$ cat config.mk
export PLATFORM = ihp-sg13g2
export DESIGN_NAME = bitblade_fusion_seq
export DESIGN_NICKNAME = d
export VERILOG_FILES = /design/src/rtl/bitblade_fusion_seq.sv
export SDC_FILE = /design/constraint.sdc
export NUM_CORES = 1
export LEC_CHECK = 0
export BUFFER_PORTS_ARGS = -buffer_cell sg13g2_buf_2
export CAP_MARGIN = 20
export CORE_AREA = 18 18 89 92
export CTS_BUF_LIST = sg13g2_buf_4 sg13g2_buf_8 sg13g2_buf_16
export CTS_CLUSTER_SIZE = 7
export DETAILED_ROUTE_END_ITERATION = 16
export DIE_AREA = 0 0 107 110
export SETUP_SLACK_MARGIN = 0.5
export SYNTH_ARGS = -nofsm -noshare
export SYNTH_HDL_FRONTEND = slang
export SYNTH_SLANG_ARGS = --single-unit
$ cat constraint.sdc
create_clock -name clk -period 1.2 [get_ports clk]
set_input_delay 0.06 -clock clk [delete_from_list [all_inputs] [get_ports clk]]
set_output_delay 0.06 -clock clk [all_outputs]
set_load 0.02 [all_outputs]
$ cat src/rtl/bitblade_fusion_seq.sv
// Job sequencer for the BitBlade mux-fusion PE array: accepts a precision/length job,
// streams operand beats into the array, drains its pipeline and pulses done.
// Optional performance counters are compiled in with FUSION_SEQ_PERF_EN.
module bitblade_fusion_seq #(
  parameter int LEN_W     = 8,
  parameter int DRAIN_CYC = 2
) (
  input  logic             clk,
  input  logic             rst,
  input  logic             job_valid,
  output logic             job_ready,
  input  logic [3:0]       job_prec,
  input  logic [LEN_W-1:0] job_len,
  input  logic             src_valid,
  output logic             src_ready,
  output logic [3:0]       Precision,
  output logic             pe_en,
  output logic             pe_clr,
  output logic             pe_last,
  output logic             busy,
  output logic             done,
`ifdef FUSION_SEQ_PERF_EN
  output logic [15:0]      stall_cnt,
  output logic [15:0]      job_cyc,
`endif
  output logic             err
);

  localparam int DW = (DRAIN_CYC > 0) ? $clog2(DRAIN_CYC + 1) : 1;

  typedef enum logic [1:0] {IDLE, RUN, DRAIN, DONE} state_t;

  state_t           r_state, w_next;
  logic [LEN_W-1:0] r_beats;
  logic [DW-1:0]    r_drain;
  logic             r_first;
  logic             r_pe_en, r_pe_clr, r_pe_last;
  logic [3:0]       r_prec;
  logic             r_err;

  logic w_accept, w_prec_ok, w_beat, w_last_beat;

  assign w_prec_ok   = (job_prec[3:2] != 2'b11) && (job_prec[1:0] != 2'b11);
  assign w_accept    = job_valid && (r_state == IDLE);
  assign w_beat      = src_valid && (r_state == RUN);
  assign w_last_beat = w_beat && (r_beats == LEN_W'(1));

  always_ff @(posedge clk) begin
    if (rst) r_state <= IDLE;
    else     r_state <= w_next;
  end

  always_comb begin
    w_next = r_state;
    case (r_state)
      IDLE:  if (w_accept) w_next = (!w_prec_ok || job_len == '0) ? DONE : RUN;
      RUN:   if (w_last_beat) w_next = DRAIN;
      // DRAIN starts with the final pe_en cycle, then waits DRAIN_CYC more cycles
      DRAIN: if (r_drain == '0) w_next = DONE;
      DONE:  w_next = IDLE;
      default: w_next = IDLE;
    endcase
  end

  always_comb begin
    job_ready = (r_state == IDLE);
    src_ready = (r_state == RUN);
    busy      = (r_state != IDLE);
    done      = (r_state == DONE);
  end

  always_ff @(posedge clk) begin
    if (rst) begin
      r_beats   <= '0;
      r_drain   <= '0;
      r_first   <= 1'b0;
      r_pe_en   <= 1'b0;
      r_pe_clr  <= 1'b0;
      r_pe_last <= 1'b0;
      r_prec    <= 4'b0000;
      r_err     <= 1'b0;
    end else begin
      r_pe_en   <= w_beat;
      r_pe_clr  <= w_beat && r_first;
      r_pe_last <= w_last_beat;
      if (w_accept) begin
        r_err <= !w_prec_ok;
        if (w_prec_ok) begin
          r_prec  <= job_prec;
          r_beats <= job_len;
          r_first <= 1'b1;
        end
      end
      if (w_beat) begin
        r_beats <= r_beats - LEN_W'(1);
        r_first <= 1'b0;
      end
      if (w_last_beat)
        r_drain <= DW'(DRAIN_CYC);
      else if (r_state == DRAIN && r_drain != '0)
        r_drain <= r_drain - DW'(1);
    end
  end

  assign pe_en     = r_pe_en;
  assign pe_clr    = r_pe_clr;
  assign pe_last   = r_pe_last;
  assign Precision = r_prec;
  assign err       = r_err;

`ifdef FUSION_SEQ_PERF_EN
  logic [15:0] r_stall, r_cyc;

  // job_cyc counts the acceptance cycle itself, then every busy cycle up to DONE
  always_ff @(posedge clk) begin
    if (rst) begin
      r_stall <= '0;
      r_cyc   <= '0;
    end else if (w_accept) begin
      r_stall <= '0;
      r_cyc   <= 16'd1;
    end else begin
      if (r_state == RUN && !src_valid && r_stall != 16'hFFFF) r_stall <= r_stall + 16'd1;
      if (r_state != IDLE && r_cyc != 16'hFFFF) r_cyc <= r_cyc + 16'd1;
    end
  end

  assign stall_cnt = r_stall;
  assign job_cyc   = r_cyc;
`endif

endmodule

$ cat ihp-sg13g2_excerpts/config.mk
# Excerpt of ihp-sg13g2/config.mk
# The design's config.mk overrides what is set with ?=.
export DONT_USE_CELLS += \
sg13g2_lgcp_1 \
sg13g2_sighold \
sg13g2_slgcp_1 \
sg13g2_dfrbp_2
export CORE_MARGIN ?= 17.5
export PLACE_DENSITY ?= 0.65
export MIN_ROUTING_LAYER    ?= Metal2
export MAX_ROUTING_LAYER    ?= Metal5
$ cat ihp-sg13g2_excerpts/tech.lef
# Excerpt of ihp-sg13g2/lef/sg13g2_tech.lef
LAYER Metal2
  TYPE ROUTING ;
  DIRECTION VERTICAL ;
  PITCH 0.48 ;
  WIDTH 0.20 ;
END Metal2
LAYER Metal3
  TYPE ROUTING ;
  DIRECTION HORIZONTAL ;
  PITCH 0.42 ;
  WIDTH 0.20 ;
END Metal3
LAYER Metal4
  TYPE ROUTING ;
  DIRECTION VERTICAL ;
  PITCH 0.48 ;
  WIDTH 0.20 ;
END Metal4
LAYER Metal5
  TYPE ROUTING ;
  DIRECTION HORIZONTAL ;
  PITCH 0.42 ;
  WIDTH 0.20 ;
END Metal5
# Excerpt of ihp-sg13g2/lef/sg13g2_stdcell.lef
SITE CoreSite
  CLASS CORE ;
  SIZE 0.48 BY 3.78 ;
END CoreSite
$ cat ihp-sg13g2_excerpts/setRC.tcl
# Excerpt of ihp-sg13g2/setRC.tcl
# Resistance in kohm and capacitance in pF, per um of wire. Final timing uses extracted values instead.
set_layer_rc -layer Metal2 -resistance 2.53519E-03 -capacitance 1.69121E-04
set_layer_rc -layer Metal3 -resistance 1.54329E-03 -capacitance 1.82832E-04
set_layer_rc -layer Metal4 -resistance 6.31424E-04 -capacitance 1.66454E-04
set_layer_rc -layer Metal5 -resistance 6.84051E-04 -capacitance 8.57431E-05
set_wire_rc -signal -resistance 2.07259E-03 -capacitance 1.73072E-04
set_wire_rc -clock -resistance 2.48603E-03 -capacitance 1.44812E-04
$ cat ihp-sg13g2_excerpts/cells.lib
/* Parts of the Liberty data used for synthesis and timing (excerpt, values as in the source).
   Cells: for some kinds of gate, the type with the most instances after synthesis (run 1). It also
   covers part of the worst setup path after synthesis (run 1). Some of that path's arcs have their
   delay table, with only the index points near the path's slews and loads. Of an arc's conditions,
   only those that set its delay on the path are kept. Everything else is left out. */
/* ihp-sg13g2/lib/sg13g2_stdcell_typ_1p20V_25C.lib */
library (sg13g2_stdcell_typ_1p20V_25C) {
  delay_model : table_lookup;
  capacitive_load_unit (1,pf);
  leakage_power_unit : "1pW";
  time_unit : "1ns";
  voltage_unit : "1V";
  nom_temperature : 25;
  nom_voltage : 1.2;
  operating_conditions (sg13g2_stdcell_typ_1p20V_25C) {
    process : 1;
    temperature : 25;
    voltage : 1.2;
  }
  lu_table_template (TIMING_DELAY_7x7ds1) {
    variable_1 : input_net_transition;
    variable_2 : total_output_net_capacitance;
  }
  cell (sg13g2_a21oi_1) {
    area : 9.072;
    cell_leakage_power : 114.477;
    pin (Y) {
      direction : "output";
      function : "!((A1*A2)+B1)";
    }
    pin (A1) {
      direction : "input";
      capacitance : 0.00301392;
    }
    pin (A2) {
      direction : "input";
      capacitance : 0.00304949;
    }
    pin (B1) {
      direction : "input";
      capacitance : 0.00287829;
    }
  }
  cell (sg13g2_a221oi_1) {
    area : 14.5152;
    pin (Y) {
      direction : "output";
      function : "!((A1*A2)+(B1*B2)+C1)";
      timing () {
        related_pin : "A1";
        timing_sense : negative_unate;
        timing_type : combinational;
        when : "(A2 * B1 * !B2 * !C1)";
        cell_rise (TIMING_DELAY_7x7ds1) {
          index_1 ("0.0186, 0.0966");
          index_2 ("0.001, 0.0234, 0.039");
          values ( \
            "0.10679, 0.30735, 0.444921", \
            "0.135137, 0.3378, 0.475713" \
          );
        }
      }
    }
    pin (A1) {
      direction : "input";
      capacitance : 0.00296655;
    }
    pin (A2) {
      direction : "input";
      capacitance : 0.00300247;
    }
    pin (B1) {
      direction : "input";
      capacitance : 0.00292453;
    }
    pin (B2) {
      direction : "input";
      capacitance : 0.00302059;
    }
    pin (C1) {
      direction : "input";
      capacitance : 0.0028559;
    }
  }
  cell (sg13g2_dfrbpq_1) {
    area : 48.9888;
    cell_leakage_power : 510.516;
    pin (Q) {
      direction : "output";
      function : "IQ";
      timing () {
        related_pin : "CLK";
        timing_sense : non_unate;
        timing_type : rising_edge;
        cell_fall (TIMING_DELAY_7x7ds1) {
          index_1 ("0.0186, 0.0966");
          index_2 ("0.001, 0.0234, 0.039");
          values ( \
            "0.154285, 0.209118, 0.243731", \
            "0.191894, 0.246853, 0.281603" \
          );
        }
      }
    }
    pin (CLK) {
      direction : "input";
      capacitance : 0.00276968;
    }
    pin (D) {
      direction : "input";
      capacitance : 0.00141962;
    }
    pin (RESET_B) {
      direction : "input";
      capacitance : 0.00508666;
    }
    ff (IQ,IQN) {
      clear : "RESET_B'";
      clocked_on : "CLK";
      next_state : "D";
    }
  }
  cell (sg13g2_nand2_1) {
    area : 7.2576;
    cell_leakage_power : 81.2456;
    pin (Y) {
      direction : "output";
      function : "!(A*B)";
    }
    pin (A) {
      direction : "input";
      capacitance : 0.00288593;
    }
    pin (B) {
      direction : "input";
      capacitance : 0.00297812;
    }
  }
  cell (sg13g2_nand3b_1) {
    area : 12.7008;
    pin (Y) {
      direction : "output";
      function : "!(!A_N*B*C)";
      timing () {
        related_pin : "A_N";
        timing_sense : positive_unate;
        timing_type : combinational;
        cell_fall (TIMING_DELAY_7x7ds1) {
          index_1 ("0.0186, 0.0966, 0.174");
          index_2 ("0.001, 0.0234");
          values ( \
            "0.0761481, 0.214057", \
            "0.107709, 0.245637", \
            "0.127132, 0.265134" \
          );
        }
      }
    }
    pin (A_N) {
      direction : "input";
      capacitance : 0.00222256;
    }
    pin (B) {
      direction : "input";
      capacitance : 0.00297309;
    }
    pin (C) {
      direction : "input";
      capacitance : 0.00298984;
    }
  }
  cell (sg13g2_or4_2) {
    area : 16.3296;
    pin (X) {
      direction : "output";
      function : "(A+B+C+D)";
      timing () {
        related_pin : "A";
        timing_sense : positive_unate;
        timing_type : combinational;
        cell_fall (TIMING_DELAY_7x7ds1) {
          index_1 ("0.0186, 0.0966, 0.174");
          index_2 ("0.001, 0.0468");
          values ( \
            "0.231704, 0.337034", \
            "0.257882, 0.363022", \
            "0.277402, 0.382876" \
          );
        }
      }
    }
    pin (A) {
      direction : "input";
      capacitance : 0.00256792;
    }
    pin (B) {
      direction : "input";
      capacitance : 0.00249513;
    }
    pin (C) {
      direction : "input";
      capacitance : 0.0024635;
    }
    pin (D) {
      direction : "input";
      capacitance : 0.00237806;
    }
  }
}
Word level (Yosys, flattened, before mapping)
Index checks and enable logic that the tools add are counted.
- bits of input ports: 16
- flip-flop bits (word level): 21
- word-level logic and storage cells: 52
- output and inout port bits: 12
- mux-type cells: 10
- add/subtract/negate cells: 2
- reduce and logical (&&, ||, !) cells: 21
- equal/unequal tests: 9
- operators by type and width (kind ; number):
    $mux W8 ; 3
    $mux W2 ; 6
    $reduce_bool A2 Y1 ; 5
    $eq A8 B1 Y1 const B ; 1
    $logic_not A8 Y1 ; 1
    $pmux W2 S4 ; 1
    $sub A8 B1 Y8 const B ; 1
    $logic_and A1 B1 Y1 ; 6
    $ne A2 B2 Y1 const B ; 3
    $eq A2 B2 Y1 const B ; 2
    $logic_not A2 Y1 ; 2
    $ne A2 B1 Y1 const B ; 2
    $reduce_and A2 Y1 ; 2
    $reduce_or A2 Y1 ; 2
    $reduce_and A3 Y1 ; 1
    $eq A2 B1 Y1 const B ; 1
    $sub A2 B1 Y2 const B ; 1
    $logic_not A1 Y1 ; 1
    $logic_or A1 B1 Y1 ; 1

Logic depth before layout (Yosys ltp)
Gate-level depths: netlist (run 1).
- depth after elaboration: 7
- mapped depth: 5
- depth with buffers taken out: 4

Least setup slack after synthesis (run 1)
OpenSTA, ideal clock, no wires.
- kind: register -> register
- start: register r_state[1]
- end: register r_state[1]
- required time: 1.062 ns
- arrival time: 0.815 ns
- setup time: 0.138 ns
- path slack: 0.247 ns
- buffers on the path: 0
- stages on the path, launching flop included: 4
- period minus slack after synthesis: 0.953 ns
- path through: dfrbpq_1 > nand3b_1 > or4_2 > a221oi_1
- cells in the longest elaborated chain, start to end: 5
- elaborated cells on any way between the ends: 12
- classes of those cells: eq/ne (6); mux (1); reduce/logical (5)
- RTL lines (item ; RTL line ; RTL):
    start, declared ; 33 ; state_t r_state, w_next;
    start signal, assigned ; 50 ; else r_state <= w_next;
    $eq A2 B1 Y1 ; 45, 55 ;
    $logic_and A1 B1 Y1 ; 45 ; assign w_beat = src_valid && (r_state == RUN);
    $logic_and A1 B1 Y1 ; 46 ; assign w_last_beat = w_beat && (r_beats == LEN_W'(1));
    $ne A2 B1 Y1 (no source line) ; n/a ;
    $reduce_and A3 Y1 (no source line) ; n/a ;
Several ways; a longest one is shown, not always the timed one.
A chain may end at the register's enable or synchronous reset.

Final worst setup path (run 1)
- start: register r_state[1]
- end: register r_drain[1]
- cells in the longest elaborated chain, start to end: 4
- elaborated cells on any way between the ends: 7
- classes of those cells: eq/ne (2); mux (1); reduce/logical (4)
- RTL lines (item ; RTL line ; RTL):
    $eq A2 B1 Y1 ; 45 ;
    $logic_and A1 B1 Y1 ; 45 ;
    $logic_and A1 B1 Y1 ; 46 ;
    $mux W2 / $reduce_bool A2 Y1 (equally long branches) ; n/a ;
    end signal, assigned ; 99 ; r_drain <= DW'(DRAIN_CYC);
    end signal, assigned ; 101 ; r_drain <= r_drain - DW'(1);
    end, declared ; 35 ; logic [DW-1:0] r_drain;
Several ways; a longest one is shown, not always the timed one.

Cells and area after synthesis (run 1), for the excerpt's cell types
- instances and area (library cell ; number ; total area (um^2)):
    dfrbpq_1 ; 21 ; 1028.8
    a21oi_1 ; 17 ; 154.2
    nand2_1 ; 11 ; 79.8
    or4_2 ; 2 ; 32.7
    a221oi_1 ; 2 ; 29.0
    nand3b_1 ; 1 ; 12.7
    types not in the excerpt (20) ; 67 ; 620.3
    total ; 121 ; 1957.5

Cell delays on the worst setup path before layout (run 1)
OpenSTA, ideal clock, no wires.
- kind: register -> register
- clock arrival at the launching flip-flop: 0.0000 ns
- arc by arc (library cell ; pins ; transitions ; input slew (ns) ; load capacitance (pF) ; cell delay (ns)):
    dfrbpq_1 ; CLK to Q ; rise to fall ; 0.0000 ; 0.0226 ; 0.1983
    nand3b_1 ; A_N to Y ; fall to fall ; 0.0765 ; 0.0147 ; 0.1842
    or4_2 ; A to X ; fall to fall ; 0.1489 ; 0.0146 ; 0.3023
    a221oi_1 ; A1 to Y ; fall to rise ; 0.0718 ; 0.0014 ; 0.1298
- arrival time: 0.8146 ns
- required time: 1.0621 ns
- path slack: 0.2475 ns

==> results of run 1 <==
-- flip-flops by register name, indices dropped and copies added (netlist names) --
name / count
r_beats: 8
pe_clr: 1
r_first: 1
pe_en: 1
r_drain: 2
Precision: 4
err: 1
r_state: 2
pe_last: 1
-- area by class of cell --
type	instances	area (um2)	share of cell area (%)
inverter	7	43.5	1.45
clock buffer	5	72.6	2.42
tie	21	152	5.09
sequential	21	1040	34.7
multi-input combinational	86	942	31.5
timing repair buffer	64	729	24.4
clock inverter	3	16.3	0.545
-- synthesized netlist by cell type (2+ instances only) --
| library cell | number |
|---|---|
| a21oi_1 | 17 |
| a221oi_1 | 2 |
| a22oi_1 | 5 |
| and2_1 | 4 |
| buf_1 | 3 |
| buf_2 | 2 |
| dfrbpq_1 | 21 |
| inv_1 | 7 |
| nand2_1 | 11 |
| nand2b_1 | 3 |
| nand3_1 | 5 |
| nor2_1 | 11 |
| nor3_1 | 8 |
| nor4_1 | 3 |
| o21ai_1 | 3 |
| or2_1 | 3 |
| or3_1 | 2 |
| or4_1 | 2 |
| or4_2 | 2 |
-- per-layer routing --
layer	share of wire (%)	GRT usage, %
Metal5	0	0
Metal4	5.2	0.359
Metal3	35	7.24
Metal2	59	15.9
-- final timing paths --
path                startpoint      endpoint  depth (start not counted)
setup / recovery    r_state[1]    r_drain[1]                          5
hold / removal       src_valid       r_first                          2
setup reg to reg    r_state[1]    r_drain[1]                          5
hold reg to reg   Precision[1]  Precision[1]                          2
-- timing repair --
action                     CTS  global route
hold buffers                 0             0
gates cloned                 0             0
setup buffers               23             4
setup endpoints to repair   24            25
resized for setup           28            21
pin swaps                   24            14
-- worst max-delay path, stage by stage, from the launching register on --
cell and delay (ps):
dfrbpq_2 200, nand3b_1 120, buf_4 110, or4_2 250, buf_2 100, a21oi_1 70
-- stage by stage --
step | hold slack (ps) | std cells | utilization [%]
after floorplan | 118 | 141 | -
after global routing | 20.7 | 207 | 59.1
after global placement | 226 | 172 | 47.2
after detailed placement | 231 | 172 | 47.2
final | 31.3 | 207 | 59.1
after CTS | 28.8 | 203 | 56.1
-- cell families (layout without fill, tap and decap cells) --
kind of cell / count (synthesis) / after routing / share of synthesized area [%]
and+or+nand+nor: 58 / 58 / 27.9
buffers and inverters: 13 / 79 / 4.73
other: 1 / 21 / 0.371
DFF: 21 / 21 / 52.6
AOI/OAI and AO/OA: 27 / 27 / 13.5
muxes: 1 / 1 / 0.927
-- cells in the final DEF (no fill, tap or decap) --
| cell type | n |
|---|---|
| inv_1 | 7 |
| or4_2 | 2 |
| o21ai_1 | 3 |
| nor3_1 | 2 |
| mux2_1 | 1 |
| buf_8 | 11 |
| a21oi_1 | 9 |
| a22oi_1 | 5 |
| or4_1 | 2 |
| buf_4 | 9 |
| and2_1 | 4 |
| nand2_2 | 5 |
| dfrbpq_2 | 5 |
| buf_2 | 31 |
| inv_2 | 3 |
| nor3_2 | 6 |
| or3_1 | 2 |
| nand3b_1 | 1 |
| and3_2 | 1 |
| nor4_2 | 1 |
| a221oi_1 | 2 |
| tiehi | 21 |
| or2_1 | 3 |
| nor2_1 | 9 |
| buf_1 | 18 |
| a21oi_2 | 8 |
| nand2_1 | 6 |
| nor2_2 | 3 |
| nand2b_1 | 3 |
| dfrbpq_1 | 16 |
| nand3_1 | 5 |
| nor4_1 | 3 |
-- power by group through the flow --
stage	Clock [W]	Sequential, W	Combinational (W)
CTS	0.000333	0.00104	0.000316
global placement	0	0.00105	0.000220
detailed placement	0	0.00105	0.000225
finish	0.000332	0.00104	0.000364
floorplan	0	0.00105	0.000150
global route	0.000372	0.00104	0.000396
==> reports/metrics.csv, run 1 <==
metric,value,unit
port_buffers,27,
pre_cts_ws,56.6,ps
yosysUniqueCellTypes,26,
power.leakage,147,nW
synth_top_cell_by_area,dfrbpq_1,
cts-htree-levels,2,
grt_overflow,0,
avgViaCountPerCell,5.52,
cts_sinks,21,
core_area,0.00507,mm2
slew_headroom,92.6,%
combPwrFrac,21.0,%
synth_area_leaders,"dfrbpq_1, a21oi_1, nand2_1",
die_area,0.0118,mm2
wl_metal3,1.62,mm
synth_warnings,1,
path_class,reg2reg,
grt_pass1_vias,1122,
antenna_found_initial,0,
seqPwrFrac,59.9,%
wl_metal2,2.72,mm
globalplace.congestion,0.466,
layout-drive-gt1-share,41.1,%
synth_top_area_share,52.6,%
finalPower,0.00174,W
n_antenna_cell,0,
fin_skew,7.31,ps
drv_fanout,0,
cts_tree,done,
fin_crit_sh,81.2,%
ant_nets,0,
fmaxAchievable,1.03,GHz
required,1260,ps
synth.yosys.seq_area_share,52.6,%
switching_share,21.3,%
syn_inst,121,
wirelength,4.58,mm
layout_setup_ws,226,ps
cts_buffer_depth,2,
ys.flop_type,dfrbpq_1,
drt_iter0_markers,98,
final.setup.tns,0,ps
syn_avg_cell_area,16.2,um2
synth_area,0.00196,mm2
nWellTaps,0,
switchingPower,0.000369,W
cp_max_fo,7,
root_buffer,buf_4,
nets,222,
final_cell_area,0.00299,mm2
grt_pass1_wl,7.18,mm
finalSetupViolations,0,
routedWlPerCell,22.1,um
initial_utilization,38.6,%
clk_latency,190,ps
syn2layout_area_growth,52.9,%
grt_max_degree,9,
cts_inserted_buffers,5,
rsz0062_at_grt,true,
n_fill_cell,278,
p_clk_share,19.1,%
cp-end-kind,register,
cp-start-kind,register,
finalHoldViolCount,0,
drcViolationCount,0,
maxSlewViolCount,0,
vias,1142,
num_rows,19,
worst_pin_slew,186,ps
ir_worst_vdd,0.00463,V
outcome,"finished, final reports clean",
wl_metal4,237,um
dp_hpwl,3.08,mm
first_pass_iters,4,
cp_data_arrival_time,1040,ps
hp-class,in2reg,
grt_usage,5.64,%
drv_cap,0,
rrSetupSlack,230,ps
die_w,107,um
cellPowerDensity,580,mW/mm2
post-route-min-period,974,ps
dpl-instance-area,0.00239,mm2
die_y,110,um
ios,28,
ys_ff_latch,21,
intPower,0.00137,W
path_clk_slew,50,ps
(Power assumes the default switching activity.)
==> run 2: changes to the inputs <==
ABC_AREA = 1   (was unset)
CORE_AREA = 18 18 93 96   (was 18 18 89 92)
DIE_AREA = 0 0 111 114   (was 0 0 107 110)
clock period = 0.9 ns   (was 1.2 ns; I/O delays follow)
==> run 2 against run 1 <==
The run now ends with negative setup slack unresolved. Synthesized cell count grew 29%. Via count grew 13%. Global-route usage is essentially flat. Sequential share of layout area shrank 4.2 points. Flip-flop and latch count is the same. Count of clock-buffer cells in the layout is the same. Non-clock buffer count grew 19. Clock power grew 30%. Power grew 48%. Largest power group unchanged. Highest routed layer unchanged.
==> reports/metrics.csv, run 2 <==
metric,value,unit,change
synth_warnings,1,,unchanged
cts-htree-levels,2,,unchanged
ios,28,,unchanged
cts_tree,done,,
cts_inserted_buffers,5,,unchanged
syn_inst,156,,+29%
synth_area_leaders,"dfrbpq_1, a21oi_1, nand2_1",,
largest_register_ffs,8,,unchanged
synth_top_area_share,47.4,%,-5.1 points
worst_path_max_delay_cell,dfrbpq_2,,
initial_utilization,38.6,%,-0.052 points
grt_max_degree,9,,unchanged
mostFrequentLayoutCells,"buf_1, tiehi, buf_2, inv_1",,
worstPathCellList,inv_2 > nand3_1 > buf_4 > buf_8 > nand2_2 > buf_1 > a21o_1 > a21oi_1,,
root_buffer,buf_4,,
cts_hold_buf,0,,unchanged
cp-start-kind,register,,
vias,1296,,+13%
pre_cts_ws,-76.7,ps,-133 ps
hp-class,in2reg,,
die_y,114,um,+3.6%
n_antenna_cell,0,,unchanged
rsz0062_at_grt,true,,
drv_fanout,0,,unchanged
num_rows,20,,+1
layout-drive-gt1-share,37.3,%,-3.8 points
dpl-instance-area,0.00277,mm2,+16%
cts_buffer_depth,2,,unchanged
ant_nets,0,,unchanged
ys.flop_type,dfrbpq_1,,
fin_crit_sh,104,%,+23 points
first_pass_iters,4,,unchanged
synth.yosys.seq_area_share,47.4,%,-5.1 points
violations,negative setup slack,,
cts_sinks,21,,unchanged
grt_usage,5.65,%,+0.0075 points
outcome,"finished, violations left",,
nets,278,,+25%
wirelength,4.78,mm,+4.3%
finalPower,0.00257,W,+48%
syn2layout_area_growth,59.1,%,
path_clk_slew,50,ps,about the same
worst_pin_slew,194,ps,+8.02 ps
avgViaCountPerCell,4.93,,-11%
nWellTaps,0,,unchanged
synthTopCellsByCount,"a21oi_1, dfrbpq_1, nand2_1",,
cp_max_fo,7,,unchanged
synth_most_common_cell,a21oi_1,,
final_util,61.4,%,+2.3 points
dp_hpwl,3.52,mm,+14%
grt_pass1_vias,1353,,+21%
post-route-min-period,939,ps,-35.2 ps
fmaxAchievable,1.06,GHz,+3.7%
required,970,ps,-290 ps
cellPowerDensity,745,mW/mm2,+29%
final_cell_area,0.00345,mm2,+15%
crit_start,r_state[1],,
ir_worst_vdd,0.00876,V,+89%
worst-r2r-cell-count,8,,+3
slowest_delay,200,ps,-50 ps
path_class,reg2reg,,
globalplace.congestion,0.467,,+0.15%
r2r-end,r_beats[4],,
worstSetupPathDepth,8,,+3
synth_area,0.00217,mm2,+11%
drcViolationCount,0,,unchanged
ys_ff_latch,21,,unchanged
synth_top_cell_by_area,dfrbpq_1,,
drv_cap,0,,unchanged
clk_latency,190,ps,about the same
yosysUniqueCellTypes,26,,unchanged
cp_data_arrival_time,1010,ps,-30 ps
final.setup.tns,-109,ps,-109 ps
finalHoldViolCount,0,,unchanged
grt_overflow,0,,unchanged
routedWlPerCell,18.2,um,-18%
top_register,r_beats,,
fin_skew,7.31,ps,+0.00540 ps
worst-path-buf-inv,4,,+2
rrSetupSlack,-40,ps,-260 ps
layout_setup_ws,-39.3,ps,-265 ps
endpoint,r_beats[4],,
maxSlewViolCount,0,,unchanged
port_buffers,27,,unchanged
n_fill_cell,312,,+12%
cp-end-kind,register,,
drt_iter0_markers,93,,-5.1%
syn_avg_cell_area,13.9,um2,-14%
core_area,0.00562,mm2,+11%
die_area,0.0127,mm2,+7.5%
r2r_start,r_state[1],,
grt_pass1_wl,7.80,mm,+8.6%
die_w,111,um,+3.7%
antenna_found_initial,0,,unchanged
finalSetupViolations,6,,+6
cp_top_family,buffers and inverters,,
power.leakage,160,nW,+8.8%
slew_headroom,92.3,%,-0.32 points
final_common_cell,buf_1,,
run 2: cell count changes in the layout (fill, tap and decap cells not counted), moves of 4 or more:
cell / previous run / this run
buf_2: 31 / 21
nand2_2: 5 / 10
nor2_2: 3 / 10
nand2_1: 6 / 15
inv_1: 7 / 18
o21ai_1: 3 / 13
buf_8: 11 / 16
dfrbpq_2: 5 / 13
a22oi_1: 5 / 1
buf_1: 18 / 44
inv_2: 3 / 7
a21oi_1: 9 / 16
dfrbpq_1: 16 / 8
run 2: cell families (layout without fill, tap and decap cells):
kind of cell | count (synthesis) | in the layout | share of synthesized area (%)
buf+inv | 27 | 114 | 8.19
simple gates | 67 | 67 | 26.3
xor+xnor | 2 | 2 | 1.34
compound gates | 38 | 38 | 16.4
flops | 21 | 21 | 47.4
other cells | 1 | 21 | 0.334
run 2: worst register-to-register path, stage by stage, from the launching register on:
cell and delay, ps:
dfrbpq_2 200, inv_2 30, nand3_1 40, buf_4 110, buf_8 90, nand2_2 100
buf_1 100, a21o_1 110, a21oi_1 60
run 2: worst min-delay path by stage:
stage / to / startpoint / slack, ps / depth (start not counted)
5_1_grt: r_first / src_valid / 7 / 2
3_3_place_gp: r_first / src_valid / 210 / 2
4_1_cts: r_first / src_valid / 9 / 2
6_report: r_first / src_valid / 20 / 2
3_5_place_dp: r_first / src_valid / 210 / 2
2_1_floorplan: pe_last / rst / 100 / 1
run 2: what timing repair did:
action,CTS,global route
gates resized for setup,43,20
pin swaps,9,11
hold endpoints to repair,0,0
endpoints found under the setup margin,33,33
setup buffers,18,8
run 2: layer usage:
metal | wire (um) | vias to the layer above | global-route usage, % | part of all wire, %
Metal4 | 127 | 0 | 0 | 2.7
Metal1 | - | 712 | - | -
Metal2 | 2680 | 553 | 14.6 | 56
Metal3 | 1970 | 31 | 8.84 | 41
Metal5 | 0 | - | 0 | 0
run 2: stage by stage:
stage	cells	hold slack (ps)
global route	263	7.06
CTS	255	8.83
global placement	229	211
finish	263	18.3
floorplan	176	104
detailed placement	229	215
run 2: report_power, final:
part	internal, W	total (W)	switching [W]
Combinational	0.000374	0.000717	0.000342
Sequential	0.00138	0.00143	0.0000447
Clock	0.000215	0.000431	0.000216
Total	0.00197	0.00257	0.000603
run 2: area by class of cell:
cell class | count | area [um2] | area share [%]
inverter | 23 | 143 | 4.15
sequential | 21 | 1050 | 30.5
multi-input combinational | 107 | 1070 | 31.0
tie | 21 | 152 | 4.41
timing repair buffer | 83 | 947 | 27.4
clock buffer | 5 | 72.6 | 2.10
clock inverter | 3 | 16.3 | 0.473
==> run 3: changes to the inputs <==
clock period = 1.2 ns   (was 0.9 ns; I/O delays follow)
==> run 3 against run 2 <==
The run now ends clean. Global-route usage is 0.34 points lower. Die area unchanged. First-iteration DRC count shrank 14%. Sequential power is 26% lower. Final cell count is 3.4% lower. Routed wire length up 3.1%. Worst setup slack improved by 260 ps. Fmax fell by 4.2%. Clock skew rose by 2.6 ps. Worst hold slack worse by 0.84 ps. Register-to-register slack improved by 260 ps. Largest cell class is now sequential cells.
==> reports/metrics.csv, run 3 (synthesis gave the netlist of run 2 again) <==
metric,value,unit,change
r2r_start,r_beats[4],,
globalplace.congestion,0.469,,+0.49%
intPower,0.00142,W,-28%
hp-class,in2reg,,
layout-drive-gt1-share,32.3,%,-5.0 points
slew_headroom,92.0,%,-0.30 points
nWellTaps,0,,unchanged
finalSetupViolations,0,,-6
worst-r2r-cell-count,7,,-1
grt_pass1_vias,1222,,-9.7%
grt_usage,5.31,%,-0.34 points
cp-start-kind,register,,
largest_register_ffs,8,,unchanged
grt_pass1_wl,7.20,mm,-7.7%
final_common_cell,buf_1,,
finalPower,0.00188,W,-27%
post-route-min-period,981,ps,+41.3 ps
syn2layout_area_growth,46.5,%,
maxSlewViolCount,0,,unchanged
path_common_cell,a21oi_1,,
routedWlPerCell,19.4,um,+6.8%
ir_worst_vdd,0.00340,V,-61%
cp_max_fo,4,,-3
ant_nets,0,,unchanged
worst_pin_slew,202,ps,+7.58 ps
cts_buffer_depth,2,,unchanged
avgViaCountPerCell,5.16,,+4.7%
cellPowerDensity,591,mW/mm2,-21%
grt_overflow,0,,unchanged
crit_start,r_beats[4],,
die_y,114,um,unchanged
ios,28,,unchanged
path_clk_slew,50,ps,about the same
wl_metal3,2.02,mm,+2.5%
die_w,111,um,unchanged
p_clk_share,17.6,%,+0.9 points
cts_hold_buf,0,,unchanged
wirelength,4.93,mm,+3.1%
path_class,reg2reg,,
cp_top_family,simple AND/OR/NAND/NOR gates,,
port_buffers,27,,unchanged
required,1260,ps,+290 ps
finalHoldViolCount,0,,unchanged
die_area,0.0127,mm2,unchanged
cp-end-kind,register,,
placed_cells,207,,-9.6%
fmaxAchievable,1.02,GHz,-4.2%
dp_hpwl,3.30,mm,-6.2%
combPwrFrac,25.7,%,-2.2 points
core_area,0.00562,mm2,unchanged
cp_data_arrival_time,1040,ps,+30 ps
antenna_found_initial,0,,unchanged
cts_inserted_buffers,5,,unchanged
final_cells,254,,-3.4%
drv_cap,0,,unchanged
final.setup.tns,0,ps,+109 ps
worst_path_max_delay_cell,dfrbpq_1,,
top_register,r_beats,,
worstSetupPathDepth,7,,-1
drv_fanout,0,,unchanged
n_fill_cell,330,,+5.8%
initial_utilization,38.6,%,unchanged
num_rows,20,,unchanged
clk_latency,190,ps,about the same
wl_metal2,2.64,mm,-1.3%
cts_tree,done,,
fin_skew,9.90,ps,+2.59 ps
mostFrequentLayoutCells,"buf_1, buf_2, tiehi, inv_1, nand2_1",,
drcViolationCount,0,,unchanged
power.leakage,169,nW,+5.6%
vias,1311,,+1.2%
switchingPower,0.000456,W,-24%
drt_iter0_markers,80,,-14%
first_pass_iters,4,,unchanged
n_antenna_cell,0,,unchanged
grt_max_degree,9,,unchanged
wl_metal4,241,um,+90%
outcome,"finished, final reports clean",,
fin_crit_sh,81.7,%,-23 points
cts-htree-levels,2,,unchanged
worstHoldPathCells,2,,unchanged
top_layer,Metal5,,
rsz0062_at_grt,true,,
nets,269,,-3.2%
root_buffer,buf_4,,
slowest_delay,210,ps,about the same
cts_sinks,21,,unchanged
worst-path-buf-inv,0,,-4
worstPathCellList,nor2_1 > nand2_1 > nor2b_1 > nand2_2 > a21oi_1 > nand3_1 > a21oi_1,,
switching_share,24.3,%,+0.85 points
min_from,src_valid,,
seqPwrFrac,56.6,%,+1.2 points
-- run 3: changes by cell type in the layout (fill, tap and decap cells not counted), sizes merged --
cell,before,now
buf,88,79
-- run 3: path summary, 6_finish.rpt --
check	end	slack, ps
max	r_state[1]	220
max reg2reg	r_state[1]	220
min reg2reg	Precision[0]	290
min	r_first	20
-- run 3: per-stage QoR --
| stage | util, % | worst slack [ps] | hold slack (ps) | instance area [um2] |
|---|---|---|---|---|
| floorplan | - | 266 | 119 | 2330 |
| global placement | 46.0 | 156 | 224 | 2590 |
| detailed placement | 46.0 | 143 | 217 | 2590 |
| CTS | 53.1 | 276 | 5.21 | 2990 |
| global route | 56.5 | 130 | 12.2 | 3180 |
| finish | 56.5 | 219 | 17.5 | 3180 |
-- run 3: routing by layer --
metal | global-route usage [%] | up-vias
Metal1 | - | 692
Metal3 | 7.79 | 48
Metal4 | 0 | 2
Metal5 | 0 | -
Metal2 | 14.4 | 569
-- run 3: power by group through the flow --
stage / clock network [W] / logic (W) / registers [W]
after floorplan: 0 / 0.000210 / 0.00108
after global placement: 0 / 0.000309 / 0.00107
after detailed placement: 0 / 0.000308 / 0.00107
after CTS: 0.000343 / 0.000406 / 0.00106
after global routing: 0.000371 / 0.000532 / 0.00107
final: 0.000331 / 0.000483 / 0.00106
-- run 3: cell type report --
type	instances	area, um2	share of cell area [%]
clock inverters	3	16.3	0.514
flip-flops and latches	21	1040	32.7
inverters	23	143	4.51
tie cells	21	152	4.79
clock buffers	5	72.6	2.28
multi-input cells	107	1020	32.1
repair buffers	74	735	23.1
-- run 3: worst register-to-register path, stage delays in order, from the launching register on --
cell      delay (ps)
dfrbpq_1         210
nor2_1            90
nand2_1           80
nor2b_1          100
nand2_2          100
a21oi_1           90
nand3_1          100
a21oi_1           80
-- run 3: timing repair --
action | in CTS | in global routing
gates cloned | 0 | 0
setup buffers | 23 | 16
hold endpoints to repair | 0 | 0
pin swaps | 15 | 16
resized for setup | 24 | 15
setup endpoints to repair | 23 | 25
